### src/rtl/m_dmem_lsu.sv
// ---------------------------------------------------------------------------
// m_dmem_lsu
// Handshaked data memory for the RISC-V memory stage. Byte, halfword and word
// loads/stores (little-endian), sign/zero extension on loads, and a fixed
// number of wait states between accepting a request and responding.
//
// Optional feature macro: DMEM_ALIGN_CHECK_EN
//   defined     -> misaligned halfword/word accesses are rejected (w_err=1)
//   not defined -> halfword ignores w_adr[0], word ignores w_adr[1:0]
//
// Parameters:
//   ADDR_W  - word-address bits, depth = 2**ADDR_W words of 32 bits
//   LATENCY - wait-state cycles between accept and response (1..15)
//
// Ports:
//   w_clk    in   clock, rising edge
//   w_rst    in   asynchronous active-high reset
//   w_req    in   access request, accepted when w_ready=1
//   w_we     in   1 = store, 0 = load
//   w_funct3 in   RISC-V funct3 (size / sign)
//   w_adr    in   byte address (upper bits beyond the array wrap)
//   w_wd     in   right-aligned store data
//   w_ready  out  block idle
//   w_valid  out  one-cycle response strobe
//   w_rd     out  extended load data (0 for stores and errors)
//   w_err    out  access rejected (illegal funct3 or misaligned)
// ---------------------------------------------------------------------------
module m_dmem_lsu #(
  parameter int ADDR_W  = 6,
  parameter int LATENCY = 1
) (
  input  logic        w_clk,
  input  logic        w_rst,
  input  logic        w_req,
  input  logic        w_we,
  input  logic [2:0]  w_funct3,
  input  logic [31:0] w_adr,
  input  logic [31:0] w_wd,
  output logic        w_ready,
  output logic        w_valid,
  output logic [31:0] w_rd,
  output logic        w_err
);

  localparam int DEPTH = 2 ** ADDR_W;

  typedef enum logic [1:0] {
    S_IDLE = 2'd0,
    S_WAIT = 2'd1,
    S_RESP = 2'd2
  } state_t;

  state_t              state_r;
  state_t              state_nxt_s;
  logic [3:0]          cnt_r;
  logic                we_r;
  logic [2:0]          f3_r;
  logic [ADDR_W+1:0]   adr_r;
  logic [31:0]         wd_r;
  logic [31:0]         rd_r;
  logic                err_r;

  // Contents start at zero and are deliberately untouched by reset.
  logic [31:0]         mem_r [DEPTH] = '{default: 32'h0000_0000};

  logic                accept_s;
  logic                done_s;
  logic [ADDR_W-1:0]   idx_s;
  logic [31:0]         word_s;
  logic [31:0]         shifted_s;
  logic [7:0]          lane_s;
  logic [15:0]         half_s;
  logic                misal_s;
  logic                err_s;
  logic [31:0]         ld_s;
  logic [3:0]          wmask_s;
  logic [31:0]         wdat_s;
  logic                unused_s;

  // Address bits above the array are ignored so accesses wrap.
  assign unused_s = ^w_adr[31:ADDR_W+2];

  assign accept_s  = (state_r == S_IDLE) && w_req;
  assign done_s    = (state_r == S_WAIT) && (cnt_r == 4'd0);
  assign idx_s     = adr_r[ADDR_W+1:2];
  assign word_s    = mem_r[idx_s];
  assign shifted_s = word_s >> {adr_r[1:0], 3'b000};
  assign lane_s    = shifted_s[7:0];
  assign half_s    = adr_r[1] ? word_s[31:16] : word_s[15:0];

  // Misalignment detection for the latched access.
  always_comb begin
    misal_s = 1'b0;
`ifdef DMEM_ALIGN_CHECK_EN
    case (f3_r[1:0])
      2'b01:   misal_s = adr_r[0];
      2'b10:   misal_s = (adr_r[1:0] != 2'b00);
      default: misal_s = 1'b0;
    endcase
`else
    misal_s = 1'b0;
`endif
  end

  // Decode the latched access into load data, store lanes and error flag.
  always_comb begin
    err_s   = 1'b0;
    ld_s    = 32'h0000_0000;
    wmask_s = 4'b0000;
    wdat_s  = 32'h0000_0000;
    if (we_r) begin
      case (f3_r)
        3'b000: begin
          wmask_s = 4'b0001 << adr_r[1:0];
          wdat_s  = {4{wd_r[7:0]}};
        end
        3'b001: begin
          wmask_s = adr_r[1] ? 4'b1100 : 4'b0011;
          wdat_s  = {2{wd_r[15:0]}};
        end
        3'b010: begin
          wmask_s = 4'b1111;
          wdat_s  = wd_r;
        end
        default: err_s = 1'b1;
      endcase
    end else begin
      case (f3_r)
        3'b000:  ld_s = {{24{lane_s[7]}}, lane_s};
        3'b100:  ld_s = {24'h00_0000, lane_s};
        3'b001:  ld_s = {{16{half_s[15]}}, half_s};
        3'b101:  ld_s = {16'h0000, half_s};
        3'b010:  ld_s = word_s;
        default: err_s = 1'b1;
      endcase
    end
    // A rejected access neither writes nor returns data.
    if (misal_s) begin
      err_s   = 1'b1;
      ld_s    = 32'h0000_0000;
      wmask_s = 4'b0000;
    end else if (err_s) begin
      ld_s    = 32'h0000_0000;
      wmask_s = 4'b0000;
    end else begin
      ld_s    = ld_s;
    end
  end

  // FSM state register.
  always_ff @(posedge w_clk or posedge w_rst) begin
    if (w_rst) begin
      state_r <= S_IDLE;
    end else begin
      state_r <= state_nxt_s;
    end
  end

  // FSM next-state logic.
  always_comb begin
    state_nxt_s = state_r;
    case (state_r)
      S_IDLE: begin
        if (w_req) state_nxt_s = S_WAIT;
        else       state_nxt_s = S_IDLE;
      end
      S_WAIT: begin
        if (cnt_r == 4'd0) state_nxt_s = S_RESP;
        else               state_nxt_s = S_WAIT;
      end
      S_RESP:  state_nxt_s = S_IDLE;
      default: state_nxt_s = S_IDLE;
    endcase
  end

  // Request latch, wait-state counter and registered response.
  always_ff @(posedge w_clk or posedge w_rst) begin
    if (w_rst) begin
      cnt_r <= 4'd0;
      we_r  <= 1'b0;
      f3_r  <= 3'b000;
      adr_r <= '0;
      wd_r  <= 32'h0000_0000;
      rd_r  <= 32'h0000_0000;
      err_r <= 1'b0;
    end else begin
      if (accept_s) begin
        cnt_r <= 4'(LATENCY - 1);
        we_r  <= w_we;
        f3_r  <= w_funct3;
        adr_r <= w_adr[ADDR_W+1:0];
        wd_r  <= w_wd;
      end else if ((state_r == S_WAIT) && (cnt_r != 4'd0)) begin
        cnt_r <= cnt_r - 4'd1;
      end
      if (done_s) begin
        rd_r  <= ld_s;
        err_r <= err_s;
      end
    end
  end

  // Store commit on the final wait edge; a reset in flight suppresses it.
  always_ff @(posedge w_clk) begin
    if (done_s && !w_rst) begin
      for (int i = 0; i < 4; i++) begin
        if (wmask_s[i]) mem_r[idx_s][8*i +: 8] <= wdat_s[8*i +: 8];
      end
    end
  end

  assign w_ready = (state_r == S_IDLE);
  assign w_valid = (state_r == S_RESP);
  assign w_rd    = rd_r;
  assign w_err   = err_r;

endmodule

### config.mk
export PLATFORM = ihp-sg13g2
export DESIGN_NAME = m_dmem_lsu
export DESIGN_NICKNAME = d
export VERILOG_FILES = /design/src/rtl/m_dmem_lsu.sv
export SDC_FILE = /design/constraint.sdc
export NUM_CORES = 2
export LEC_CHECK = 0
export BUFFER_PORTS_ARGS = -buffer_cell sg13g2_buf_2
export CAP_MARGIN = 20
export CELL_PAD_IN_SITES_DETAIL_PLACEMENT = 1
export CELL_PAD_IN_SITES_GLOBAL_PLACEMENT = 1
export CORE_UTILIZATION = 40
export CTS_BUF_LIST = sg13g2_buf_2
export CTS_CLUSTER_DIAMETER = 50
export DETAILED_ROUTE_END_ITERATION = 7
export PLACE_DENSITY_LB_ADDON = 0.1
export SYNTH_ARGS = -nofsm -noshare
export SYNTH_HDL_FRONTEND = slang
export SYNTH_SLANG_ARGS = --single-unit
### constraint.sdc
create_clock -name w_clk -period 2.6 [get_ports w_clk]
set_input_delay 0.26 -clock w_clk [delete_from_list [all_inputs] [get_ports w_clk]]
set_output_delay 0.26 -clock w_clk [all_outputs]
set_load 0.005 [all_outputs]
### ihp-sg13g2_excerpts/config.mk
# Excerpt of ihp-sg13g2/config.mk
# A value set with ?= is a default, which the design's own settings replace.
export DONT_USE_CELLS += \
sg13g2_lgcp_1 \
sg13g2_sighold \
sg13g2_slgcp_1 \
sg13g2_dfrbp_2
export IO_PLACER_V ?= Metal2
export IO_PLACER_H ?= Metal3
export MIN_ROUTING_LAYER    ?= Metal2
export MAX_ROUTING_LAYER    ?= Metal5
### ihp-sg13g2_excerpts/tech.lef
# Excerpt of ihp-sg13g2/lef/sg13g2_tech.lef
LAYER Metal2
  TYPE ROUTING ;
  DIRECTION VERTICAL ;
  PITCH 0.48 ;
  WIDTH 0.20 ;
END Metal2
LAYER Metal3
  TYPE ROUTING ;
  DIRECTION HORIZONTAL ;
  PITCH 0.42 ;
  WIDTH 0.20 ;
END Metal3
LAYER Metal4
  TYPE ROUTING ;
  DIRECTION VERTICAL ;
  PITCH 0.48 ;
  WIDTH 0.20 ;
END Metal4
LAYER Metal5
  TYPE ROUTING ;
  DIRECTION HORIZONTAL ;
  PITCH 0.42 ;
  WIDTH 0.20 ;
END Metal5
# Excerpt of ihp-sg13g2/lef/sg13g2_stdcell.lef
SITE CoreSite
  CLASS CORE ;
  SIZE 0.48 BY 3.78 ;
END CoreSite
### ihp-sg13g2_excerpts/setRC.tcl
# Excerpt of ihp-sg13g2/setRC.tcl
# Resistance in kohm and capacitance in pF, per um of wire. Final timing uses extracted values instead.
set_layer_rc -layer Metal2 -resistance 2.53519E-03 -capacitance 1.69121E-04
set_layer_rc -layer Metal3 -resistance 1.54329E-03 -capacitance 1.82832E-04
set_layer_rc -layer Metal4 -resistance 6.31424E-04 -capacitance 1.66454E-04
set_layer_rc -layer Metal5 -resistance 6.84051E-04 -capacitance 8.57431E-05
set_wire_rc -signal -resistance 2.07259E-03 -capacitance 1.73072E-04
set_wire_rc -clock -resistance 2.48603E-03 -capacitance 1.44812E-04
### ihp-sg13g2_excerpts/cells.lib
/* An excerpt, not the whole library; the values are those that the flow read. It holds, for a
   selection of cell families, the type with the most total area after synthesis. It also covers
   part of the worst setup path after layout. Some of that path's arcs have their delay table, in
   full. Where several tables fit an arc's edges, the slowest sets its delay; tables that set no
   delay on this path are left out. The other tables are samples, cut to their first index points.
   Everything else is left out. */
/* ihp-sg13g2/lib/sg13g2_stdcell_typ_1p20V_25C.lib */
library (sg13g2_stdcell_typ_1p20V_25C) {
  delay_model : table_lookup;
  capacitive_load_unit (1,pf);
  leakage_power_unit : "1pW";
  time_unit : "1ns";
  voltage_unit : "1V";
  input_threshold_pct_fall : 50;
  input_threshold_pct_rise : 50;
  nom_temperature : 25;
  nom_voltage : 1.2;
  output_threshold_pct_fall : 50;
  output_threshold_pct_rise : 50;
  slew_lower_threshold_pct_fall : 20;
  slew_lower_threshold_pct_rise : 20;
  slew_upper_threshold_pct_fall : 80;
  slew_upper_threshold_pct_rise : 80;
  operating_conditions (sg13g2_stdcell_typ_1p20V_25C) {
    process : 1;
    temperature : 25;
    voltage : 1.2;
  }
  lu_table_template (TIMING_DELAY_7x7ds1) {
    variable_1 : input_net_transition;
    variable_2 : total_output_net_capacitance;
  }
  power_lut_template (passive_POWER_7x1ds1) {
    variable_1 : input_transition_time;
  }
  cell (sg13g2_a21o_1) {
    area : 12.7008;
    pin (X) {
      direction : "output";
      function : "((A1*A2)+B1)";
      max_capacitance : 0.3;
      timing () {
        related_pin : "B1";
        timing_sense : positive_unate;
        timing_type : combinational;
        when : "(A1 * !A2)";
        cell_rise (TIMING_DELAY_7x7ds1) {
          index_1 ("0.0186, 0.0966, 0.174, 0.3294, 0.6408, 1.263, 2.5074");
          index_2 ("0.001, 0.0234, 0.039, 0.0648, 0.108, 0.18, 0.3");
          values ( \
            "0.0528939, 0.119182, 0.162454, 0.234033, 0.353477, 0.552233, 0.883901", \
            "0.0869486, 0.154797, 0.198204, 0.269648, 0.389098, 0.588219, 0.919637", \
            "0.1082, 0.178382, 0.221807, 0.293328, 0.412742, 0.611809, 0.94361", \
            "0.137853, 0.21279, 0.256154, 0.327663, 0.447181, 0.64617, 0.977618", \
            "0.178423, 0.263195, 0.306937, 0.377996, 0.497731, 0.696729, 1.02797", \
            "0.22932, 0.331993, 0.376173, 0.446838, 0.56613, 0.765371, 1.09687", \
            "0.294517, 0.42102, 0.470715, 0.5439, 0.663556, 0.86313, 1.19448" \
          );
        }
      }
    }
    pin (A1) {
      direction : "input";
      capacitance : 0.00271758;
    }
    pin (A2) {
      direction : "input";
      capacitance : 0.00280734;
    }
    pin (B1) {
      direction : "input";
      capacitance : 0.00263163;
    }
  }
  cell (sg13g2_buf_2) {
    area : 9.072;
    pin (X) {
      direction : "output";
      function : "A";
      max_capacitance : 0.6;
      timing () {
        related_pin : "A";
        timing_sense : positive_unate;
        timing_type : combinational;
        cell_rise (TIMING_DELAY_7x7ds1) {
          index_1 ("0.0186, 0.0966, 0.174, 0.3294, 0.6408, 1.263, 2.5074");
          index_2 ("0.001, 0.0468, 0.078, 0.1296, 0.216, 0.36, 0.6");
          values ( \
            "0.0560683, 0.126202, 0.169967, 0.241918, 0.362315, 0.562233, 0.895548", \
            "0.0935084, 0.164723, 0.20844, 0.280341, 0.400506, 0.601202, 0.934418", \
            "0.117733, 0.190429, 0.234213, 0.306203, 0.42641, 0.626761, 0.960431", \
            "0.152792, 0.229717, 0.272788, 0.344359, 0.46425, 0.664215, 0.997503", \
            "0.200937, 0.287749, 0.330368, 0.401223, 0.520785, 0.719891, 1.05289", \
            "0.26609, 0.368462, 0.411913, 0.48229, 0.601108, 0.800279, 1.13212", \
            "0.354724, 0.48041, 0.528316, 0.600564, 0.719995, 0.917843, 1.24889" \
          );
        }
      }
    }
    pin (A) {
      direction : "input";
      capacitance : 0.00261926;
    }
  }
  cell (sg13g2_dfrbpq_1) {
    area : 48.9888;
    cell_leakage_power : 510.516;
    pin (Q) {
      direction : "output";
      function : "IQ";
      max_capacitance : 0.3;
    }
    pin (CLK) {
      direction : "input";
      capacitance : 0.00276968;
      internal_power () {
        rise_power (passive_POWER_7x1ds1) {
          index_1 ("0.0186, 0.0966");
          values ( \
            "0.0110468, 0.0106605" \
          );
        }
      }
    }
    pin (D) {
      direction : "input";
      capacitance : 0.00141962;
    }
    pin (RESET_B) {
      direction : "input";
      capacitance : 0.00508666;
    }
    ff (IQ,IQN) {
      clear : "RESET_B'";
      clocked_on : "CLK";
      next_state : "D";
    }
  }
  cell (sg13g2_mux2_1) {
    area : 18.144;
    cell_leakage_power : 246.339;
    pin (X) {
      direction : "output";
      function : "(!S*A0)+(S*A1)";
      max_capacitance : 0.3;
    }
    pin (A0) {
      direction : "input";
      capacitance : 0.00278055;
    }
    pin (A1) {
      direction : "input";
      capacitance : 0.00288461;
    }
    pin (S) {
      direction : "input";
      capacitance : 0.00505031;
    }
  }
  cell (sg13g2_nand2_1) {
    area : 7.2576;
    cell_leakage_power : 81.2456;
    pin (Y) {
      direction : "output";
      function : "!(A*B)";
      max_capacitance : 0.3;
    }
    pin (A) {
      direction : "input";
      capacitance : 0.00288593;
    }
    pin (B) {
      direction : "input";
      capacitance : 0.00297812;
    }
  }
  cell (sg13g2_o21ai_1) {
    area : 9.072;
    cell_leakage_power : 126.64;
    pin (Y) {
      direction : "output";
      function : "!((A1+A2)*B1)";
      max_capacitance : 0.3;
    }
    pin (A1) {
      direction : "input";
      capacitance : 0.00337155;
    }
    pin (A2) {
      direction : "input";
      capacitance : 0.0033406;
    }
    pin (B1) {
      direction : "input";
      capacitance : 0.00320963;
    }
  }
}
### Word level (Yosys, flattened, before mapping)

Memories as Yosys holds them, arrays and structs flattened.
Index checks and enable logic that the tools add are counted.

* logic and storage cells: 60
* input port bits: 71
* output and inout port bits: 35
* flip-flop bits (word level): 83
* bits in writable memories: 2048
* memories kept: 1

* equal/unequal tests: 6
* $add $sub $neg: 1
* muxes and demuxes: 30
* shift operators: 2
* reduce and logical (&&, ||, !) cells: 12

Memory list
* mem_r: depth 64, bits a word 32, read ports 1, clocked after Yosys merged registers in 0, write ports 1, line 64 `logic [31:0] mem_r [DEPTH] = '{default: 32'h0000_0000};`

Operators by type and width (number)
* $pmux W32 S5: 1
* $mux W32: 3
* $pmux W32 S3: 1
* $shr A32 B5 Y8: 1
* $mux W4: 5
* $mux W1: 16
* $mux W16: 1
* $pmux W4 S3: 1
* $eq A3 B3 Y1 const B: 2
* $reduce_or A5 Y1: 1
* $logic_and A1 B1 Y1: 4
* $logic_not A4 Y1: 1
* $pmux W2 S2: 1
* $reduce_bool A4 Y1: 1
* $shl A1 B2 Y4 const A: 1
* $sub A4 B1 Y4 const B: 1
* $eq A3 B1 Y1 const B: 1
* $eq A3 B2 Y1 const B: 1
* $logic_not A3 Y1: 1
* $reduce_or A3 Y1: 1
* $eq A2 B1 Y1 const B: 1
* $eq A2 B2 Y1 const B: 1
* $logic_not A2 Y1: 1
* $mux W2: 1
* other kinds (2): 2

### Depth between registers and ports, before layout

* depth in word-level cells: 8
* gate-level depth with buffers: 17
* depth with buffers taken out: 9

### Least setup slack after synthesis

OpenSTA, ideal clock, no wires.

* path kind: flip-flop to flip-flop
* start point: register adr_r[4]
* end point: register rd_r[6], in the netlist w_rd[6]
* cell stages (with the launch flop): 15
* period minus slack after synthesis: 1.806 ns
* data required time: 2.473 ns
* library setup time: 0.127 ns
* arrival time: 1.679 ns
* setup slack: 0.794 ns
* cell sequence: dfrbpq_1 buf_8 buf_8 buf_8 buf_8 buf_4 buf_4 buf_4 mux2_1 a22oi_1 nand4_1 a22oi_1 nand4_1 a221oi_1 a21oi_1

* cells in the longest elaborated chain, start to end: 5
* elaborated cells between the ends (all ways): 6
* classes of those cells: shift (1); mux (4); memory (1)

RTL lines
* start, declared: line 58 `logic [ADDR_W+1:0] adr_r;`
* start signal, assigned: line 191 `adr_r <= w_adr[ADDR_W+1:0];`
* $mem_v2 Z64 W32 (*)
* $shr A32 B5 Y8 or $mux W16 (tied branches): line 87, 89
* $pmux W32 S5 (*): line 128 `case (f3_r)`
* $mux W32 (*): line 111 `if (we_r) begin`
* $mux W32 (*): line 142 `end else if (err_s) begin`
* end signal, assigned: line 197 `rd_r <= ld_s;`
* end, declared: line 60 `logic [31:0] rd_r;`

Mark *: on every way between the ends. The rest lies on a longest branch, timed or not.
A chain may end at the register's enable or synchronous reset.

### Worst setup path after layout

* start point: register adr_r[4]
* end point: register rd_r[20], in the netlist w_rd[20]

Same word-level chain as after synthesis.

### The excerpt's cells in the synthesized netlist

Cells by type
* dfrbpq_1: number 2131, area of all instances 104395.1 um^2
* mux2_1: number 1087, area of all instances 19722.5 um^2
* o21ai_1: number 1323, area of all instances 12002.3 um^2
* nand2_1: number 1366, area of all instances 9913.9 um^2
* buf_2: number 248, area of all instances 2249.9 um^2
* a21o_1: number 23, area of all instances 292.1 um^2
* other types (30): number 2803, area of all instances 32608.1 um^2
* all cells: number 8981, area of all instances 181183.9 um^2

### Worst setup path after layout, arc by arc

Loads are pin plus wire capacitance. Wire resistance can move a delay away from a plain table lookup.

* path kind: flip-flop to flip-flop
* launch clock arrival: 1.0473 ns

Arcs
* dfrbpq_2: arc CLK to Q, edges rise to rise, wire delay to the input 0.0000 ns, input transition 0.0868 ns, fanout 2, output load 0.0147 pF, arc delay 0.2217 ns, arrival at the output 1.2690 ns
* buf_1: arc A to X, edges rise to rise, wire delay to the input 0.0001 ns, input transition 0.0430 ns, fanout 1, output load 0.0056 pF, arc delay 0.0736 ns, arrival at the output 1.3427 ns
* buf_4: arc A to X, edges rise to rise, wire delay to the input 0.0000 ns, input transition 0.0328 ns, fanout 7, output load 0.0664 pF, arc delay 0.1310 ns, arrival at the output 1.4738 ns
* buf_4: arc A to X, edges rise to rise, wire delay to the input 0.0019 ns, input transition 0.0810 ns, fanout 7, output load 0.0829 pF, arc delay 0.1677 ns, arrival at the output 1.6434 ns
* buf_2: arc A to X, edges rise to rise, wire delay to the input 0.0036 ns, input transition 0.0993 ns, fanout 8, output load 0.0504 pF, arc delay 0.1701 ns, arrival at the output 1.8171 ns
* buf_1: arc A to X, edges rise to rise, wire delay to the input 0.0008 ns, input transition 0.1095 ns, fanout 5, output load 0.0329 pF, arc delay 0.1789 ns, arrival at the output 1.9968 ns
* mux2_1: arc S to X, edges rise to fall, wire delay to the input 0.0008 ns, input transition 0.1399 ns, fanout 1, output load 0.0051 pF, arc delay 0.1960 ns, arrival at the output 2.1936 ns
* a221oi_1: arc B1 to Y, edges fall to rise, wire delay to the input 0.0000 ns, input transition 0.0405 ns, fanout 1, output load 0.0047 pF, arc delay 0.1361 ns, arrival at the output 2.3298 ns
* a21o_1: arc B1 to X, edges rise to rise, wire delay to the input 0.0000 ns, input transition 0.1274 ns, fanout 1, output load 0.0098 pF, arc delay 0.1222 ns, arrival at the output 2.4521 ns
* a21oi_1: arc A2 to Y, edges rise to fall, wire delay to the input 0.0001 ns, input transition 0.0545 ns, fanout 1, output load 0.0190 pF, arc delay 0.1360 ns, arrival at the output 2.5882 ns
* a221oi_1: arc C1 to Y, edges fall to rise, wire delay to the input 0.0006 ns, input transition 0.1482 ns, fanout 1, output load 0.0067 pF, arc delay 0.1481 ns, arrival at the output 2.7369 ns
* buf_2: arc A to X, edges rise to rise, wire delay to the input 0.0001 ns, input transition 0.1561 ns, fanout 1, output load 0.0119 pF, arc delay 0.1294 ns, arrival at the output 2.8663 ns
* and4_1: arc D to X, edges rise to rise, wire delay to the input 0.0002 ns, input transition 0.0403 ns, fanout 1, output load 0.0217 pF, arc delay 0.2238 ns, arrival at the output 3.0904 ns
* o21ai_1: arc B1 to Y, edges rise to fall, wire delay to the input 0.0005 ns, input transition 0.1119 ns, fanout 1, output load 0.0076 pF, arc delay 0.0884 ns, arrival at the output 3.1794 ns
* buf_4: arc A to X, edges fall to fall, wire delay to the input 0.0001 ns, input transition 0.0703 ns, fanout 2, output load 0.0365 pF, arc delay 0.1114 ns, arrival at the output 3.2908 ns
* a221oi_1: arc B2 to Y, edges fall to rise, wire delay to the input 0.0017 ns, input transition 0.0426 ns, fanout 1, output load 0.0067 pF, arc delay 0.1670 ns, arrival at the output 3.4594 ns
* a22oi_1: arc B1 to Y, edges rise to fall, wire delay to the input 0.0001 ns, input transition 0.1492 ns, fanout 1, output load 0.0048 pF, arc delay 0.0951 ns, arrival at the output 3.5547 ns

* arrival time: 3.5547 ns
* data required time: 3.4811 ns
* setup slack: -0.0736 ns

==> results.cfg <==
[route]
routedWlPerCell_um = 40.7
dr_wl_metal4_mm = 22.6
dr.pass1.iters = 5
via_per_inst = 6.23
dr.max_layer_used = Metal5
wl_metal2_mm = 269
drc_errors = 0
wl_metal3_mm = 227
vias = 79454
ant_nets = 0
drt_iter0_drc = 5176
wirelength_mm = 519

[flow_run]
max_cap_viol_count = 0

[pwr]
clock_power_share_pct = 17.4
combPwrFrac_pct = 27.6
ir_worst_vdd_v = 0.0149
leakage_uw = 14.9
total_power_uw = 82700
switching_share_pct = 30.6
seqPwrFrac_pct = 55.1
intPower_uw = 57400
p_switching_uw = 25300
power_density_mw_per_mm2 = 391

[logic_synthesis]
ys_seq_area_share_pct = 57.6
syn_area_per_cell_um2 = 20.2
synthTopCellsByArea = dfrbpq_1, mux2_1, o21ai_1
synth_cell_types = 36
yosysWarningCount = 1
syn_area_mm2 = 0.181
ys_ff_latch = 2131
synthCells = 8981
yosysTopAreaCell = dfrbpq_1
synth_top_area_share_pct = 57.6

[final_layout]
final_cell_area_mm2 = 0.211
area_growth_pct = 16.6
drive_gt1_share_pct = 12.5
final_net_count = 12472

[cts]
clock_path_buffers = 4
cts_sinks = 2131
worst_skew_pair.late_latency_ns = 1.06
numCtsBuffers = 480
clkSlewWorstSetupHoldPaths_ns = 0.09
h-tree-depth = 6
cts_tree = done
cts_root_buffer = buf_2

[critical_path]
path_cells = buf_1 -> buf_4 -> buf_4 -> buf_2 -> buf_1 -> mux2_1 -> a221oi_1 -> a21o_1 -> a21oi_1 -> a221oi_1 -> buf_2 -> and4_1 -> o21ai_1 -> buf_4 -> a221oi_1 -> a22oi_1
critPathRequiredTime_ns = 3.48
cp_top_family = buffers and inverters
cpMaxStageDelayCell = dfrbpq_2
endpoint_kind = register
rrSetupSlack_ns = -0.07
startpoint_type = register
arrival_ns = 3.55
cpPeakStageDelay_ns = 0.22
worst-setup-path-type = reg -> reg
crit_cells = 16
crit_fanout = 8
cp_num_buf_inv = 7
r2r_cells = 16

[sta]
rsz0062_at_grt = true
slew_viol_final = 0
slew_headroom_pct = 72.1
setup_viol = 7
setup_ws_ns = -0.0736
post-route-min-period_ns = 2.67
hold_violations = 0
setup_tns_ns = -0.200
period_share_pct = 103
fmax_ghz = 0.374
tightest_slew_ns = 0.699
finClkSkew_ns = 0.0630
drv_fanout = 2

[worst_hold_path]
hp-class = reg -> reg
hold_path_depth = 2

[grt]
overflow = 0
grt_max_degree = 17
grt_pass1_wl_mm = 722
grt_pass1_vias = 82591
track_usage_pct = 12.8
antenna_found_initial = 14

[place]
port_buffers = 81
gp_routability_congestion = 0.485
dp_hpwl_mm = 397
dpl_cell_area_mm2 = 0.200

[floorplanning]
die-area_mm2 = 0.501
rows = 177
pin_count = 106
die_h_um = 708
tap-cell-count = 0
start_util_pct = 40.3
core-area_mm2 = 0.450
die_width_um = 708

[run_status]
status = complete, but fails checks
failed_checks = max-fanout violations, negative setup slack
## cell usage after synthesis (all sizes together)
library cell and number:
a21o 23, a21oi 113, a221oi 122, a22oi 776, and2 81, and3 22
and4 19, buf 1095, dfrbpq 2131, inv 23, mux2 1087, mux4 26
nand2 1367, nand2b 74, nand3 237, nand3b 12, nand4 174, nor2 73
nor2b 59, nor3 112, nor4 9, o21ai 1323, or2 19, or3 3
tiehi 1
## kinds of logic after synthesis
logic type,share of synthesized area (%)
buffers and inverters,7.71
AND/OR/NAND/NOR,10.3
flip-flops,57.6
AO/OA/AOI/OAI,13.0
other,0.00401
multiplexers,11.4
## layout by cell type, fill, tap and decap left out, types with 99 or more instances in the layout
cell and count:
a22oi_1 776, dfrbpq_1 2127, nand2_1 1363, mux2_1 1086, nor3_1 99, nand4_1 174, buf_8 171, tiehi 2048
a221oi_1 122, nand3_1 237, a21oi_1 108, o21ai_1 1323, buf_4 164, buf_2 930, dlygate4sd3_1 135, inv_4 154
buf_1 1081
## state kept, by name, indices dropped and copies added (netlist names)
signal   count
cnt_r        4
state_r      2
adr_r        8
mem_r     2048
w_rd        32
f3_r         3
wd_r        32
we_r         1
w_err        1
## worst min-delay path, cell delays in order (launching register included)
cell	delay, ns
dfrbpq_1	0.19
nand2_1	0.04
o21ai_1	0.04
## area by class of cell
| class | instances | area (um^2) |
|---|---|---|
| Fill cell | 29674 | 239000 |
| Sequential cell | 2131 | 104000 |
| Multi-Input combinational cell | 5731 | 63000 |
| Timing Repair Buffer | 1986 | 21500 |
| Tie cell | 2048 | 14900 |
| Clock buffer | 525 | 4760 |
| Clock inverter | 299 | 2690 |
| Inverter | 23 | 140 |
| Antenna cell | 1 | 5.44 |
## power by group through the flow
stage,combinational (uW),clock (uW),sequential [uW]
CTS,22000,14200,45500
global route,24400,15700,45500
detailed placement,21300,0,46600
floorplan,10500,0,46200
finish,22800,14400,45500
global placement,21200,0,46500
## final timing paths
path | end | start
max | w_rd[20] | adr_r[4]
min | mem_r[47][15] | mem_r[47][15]
max reg2reg | w_rd[20] | adr_r[4]
min reg2reg | mem_r[47][15] | mem_r[47][15]
max in group asynchronous | w_rd[2] | w_rst
min in group asynchronous | wd_r[11] | w_rst
## stage by stage
stage               hold slack [ns]  instances  util (%)  setup WS [ns]
detailed placement            0.275      11709      44.4         -0.479
global route                 0.0528      12744      47.0         -0.230
CTS                        0.000565      12664      46.6         -0.178
floorplan                     0.260      11028         -          0.694
global placement              0.270      11709      44.4         -0.425
finish                        0.293      12744      47.0        -0.0736
## layer usage
layer   track usage (%)  vias up
Metal5           0.0194        -
Metal4            0.519       24
Metal3             20.6     1936
Metal2             31.0    38792
Metal1                -    38702
## timing repair
action	4_1_cts	5_1_grt
hold buffers	95	40
gates resized for setup	82	103
setup buffers	41	43
pin swaps	39	66
setup endpoints to repair	142	346
endpoints found under the hold margin	480	42
No activity file was read; power rests on OpenSTA's default activity.
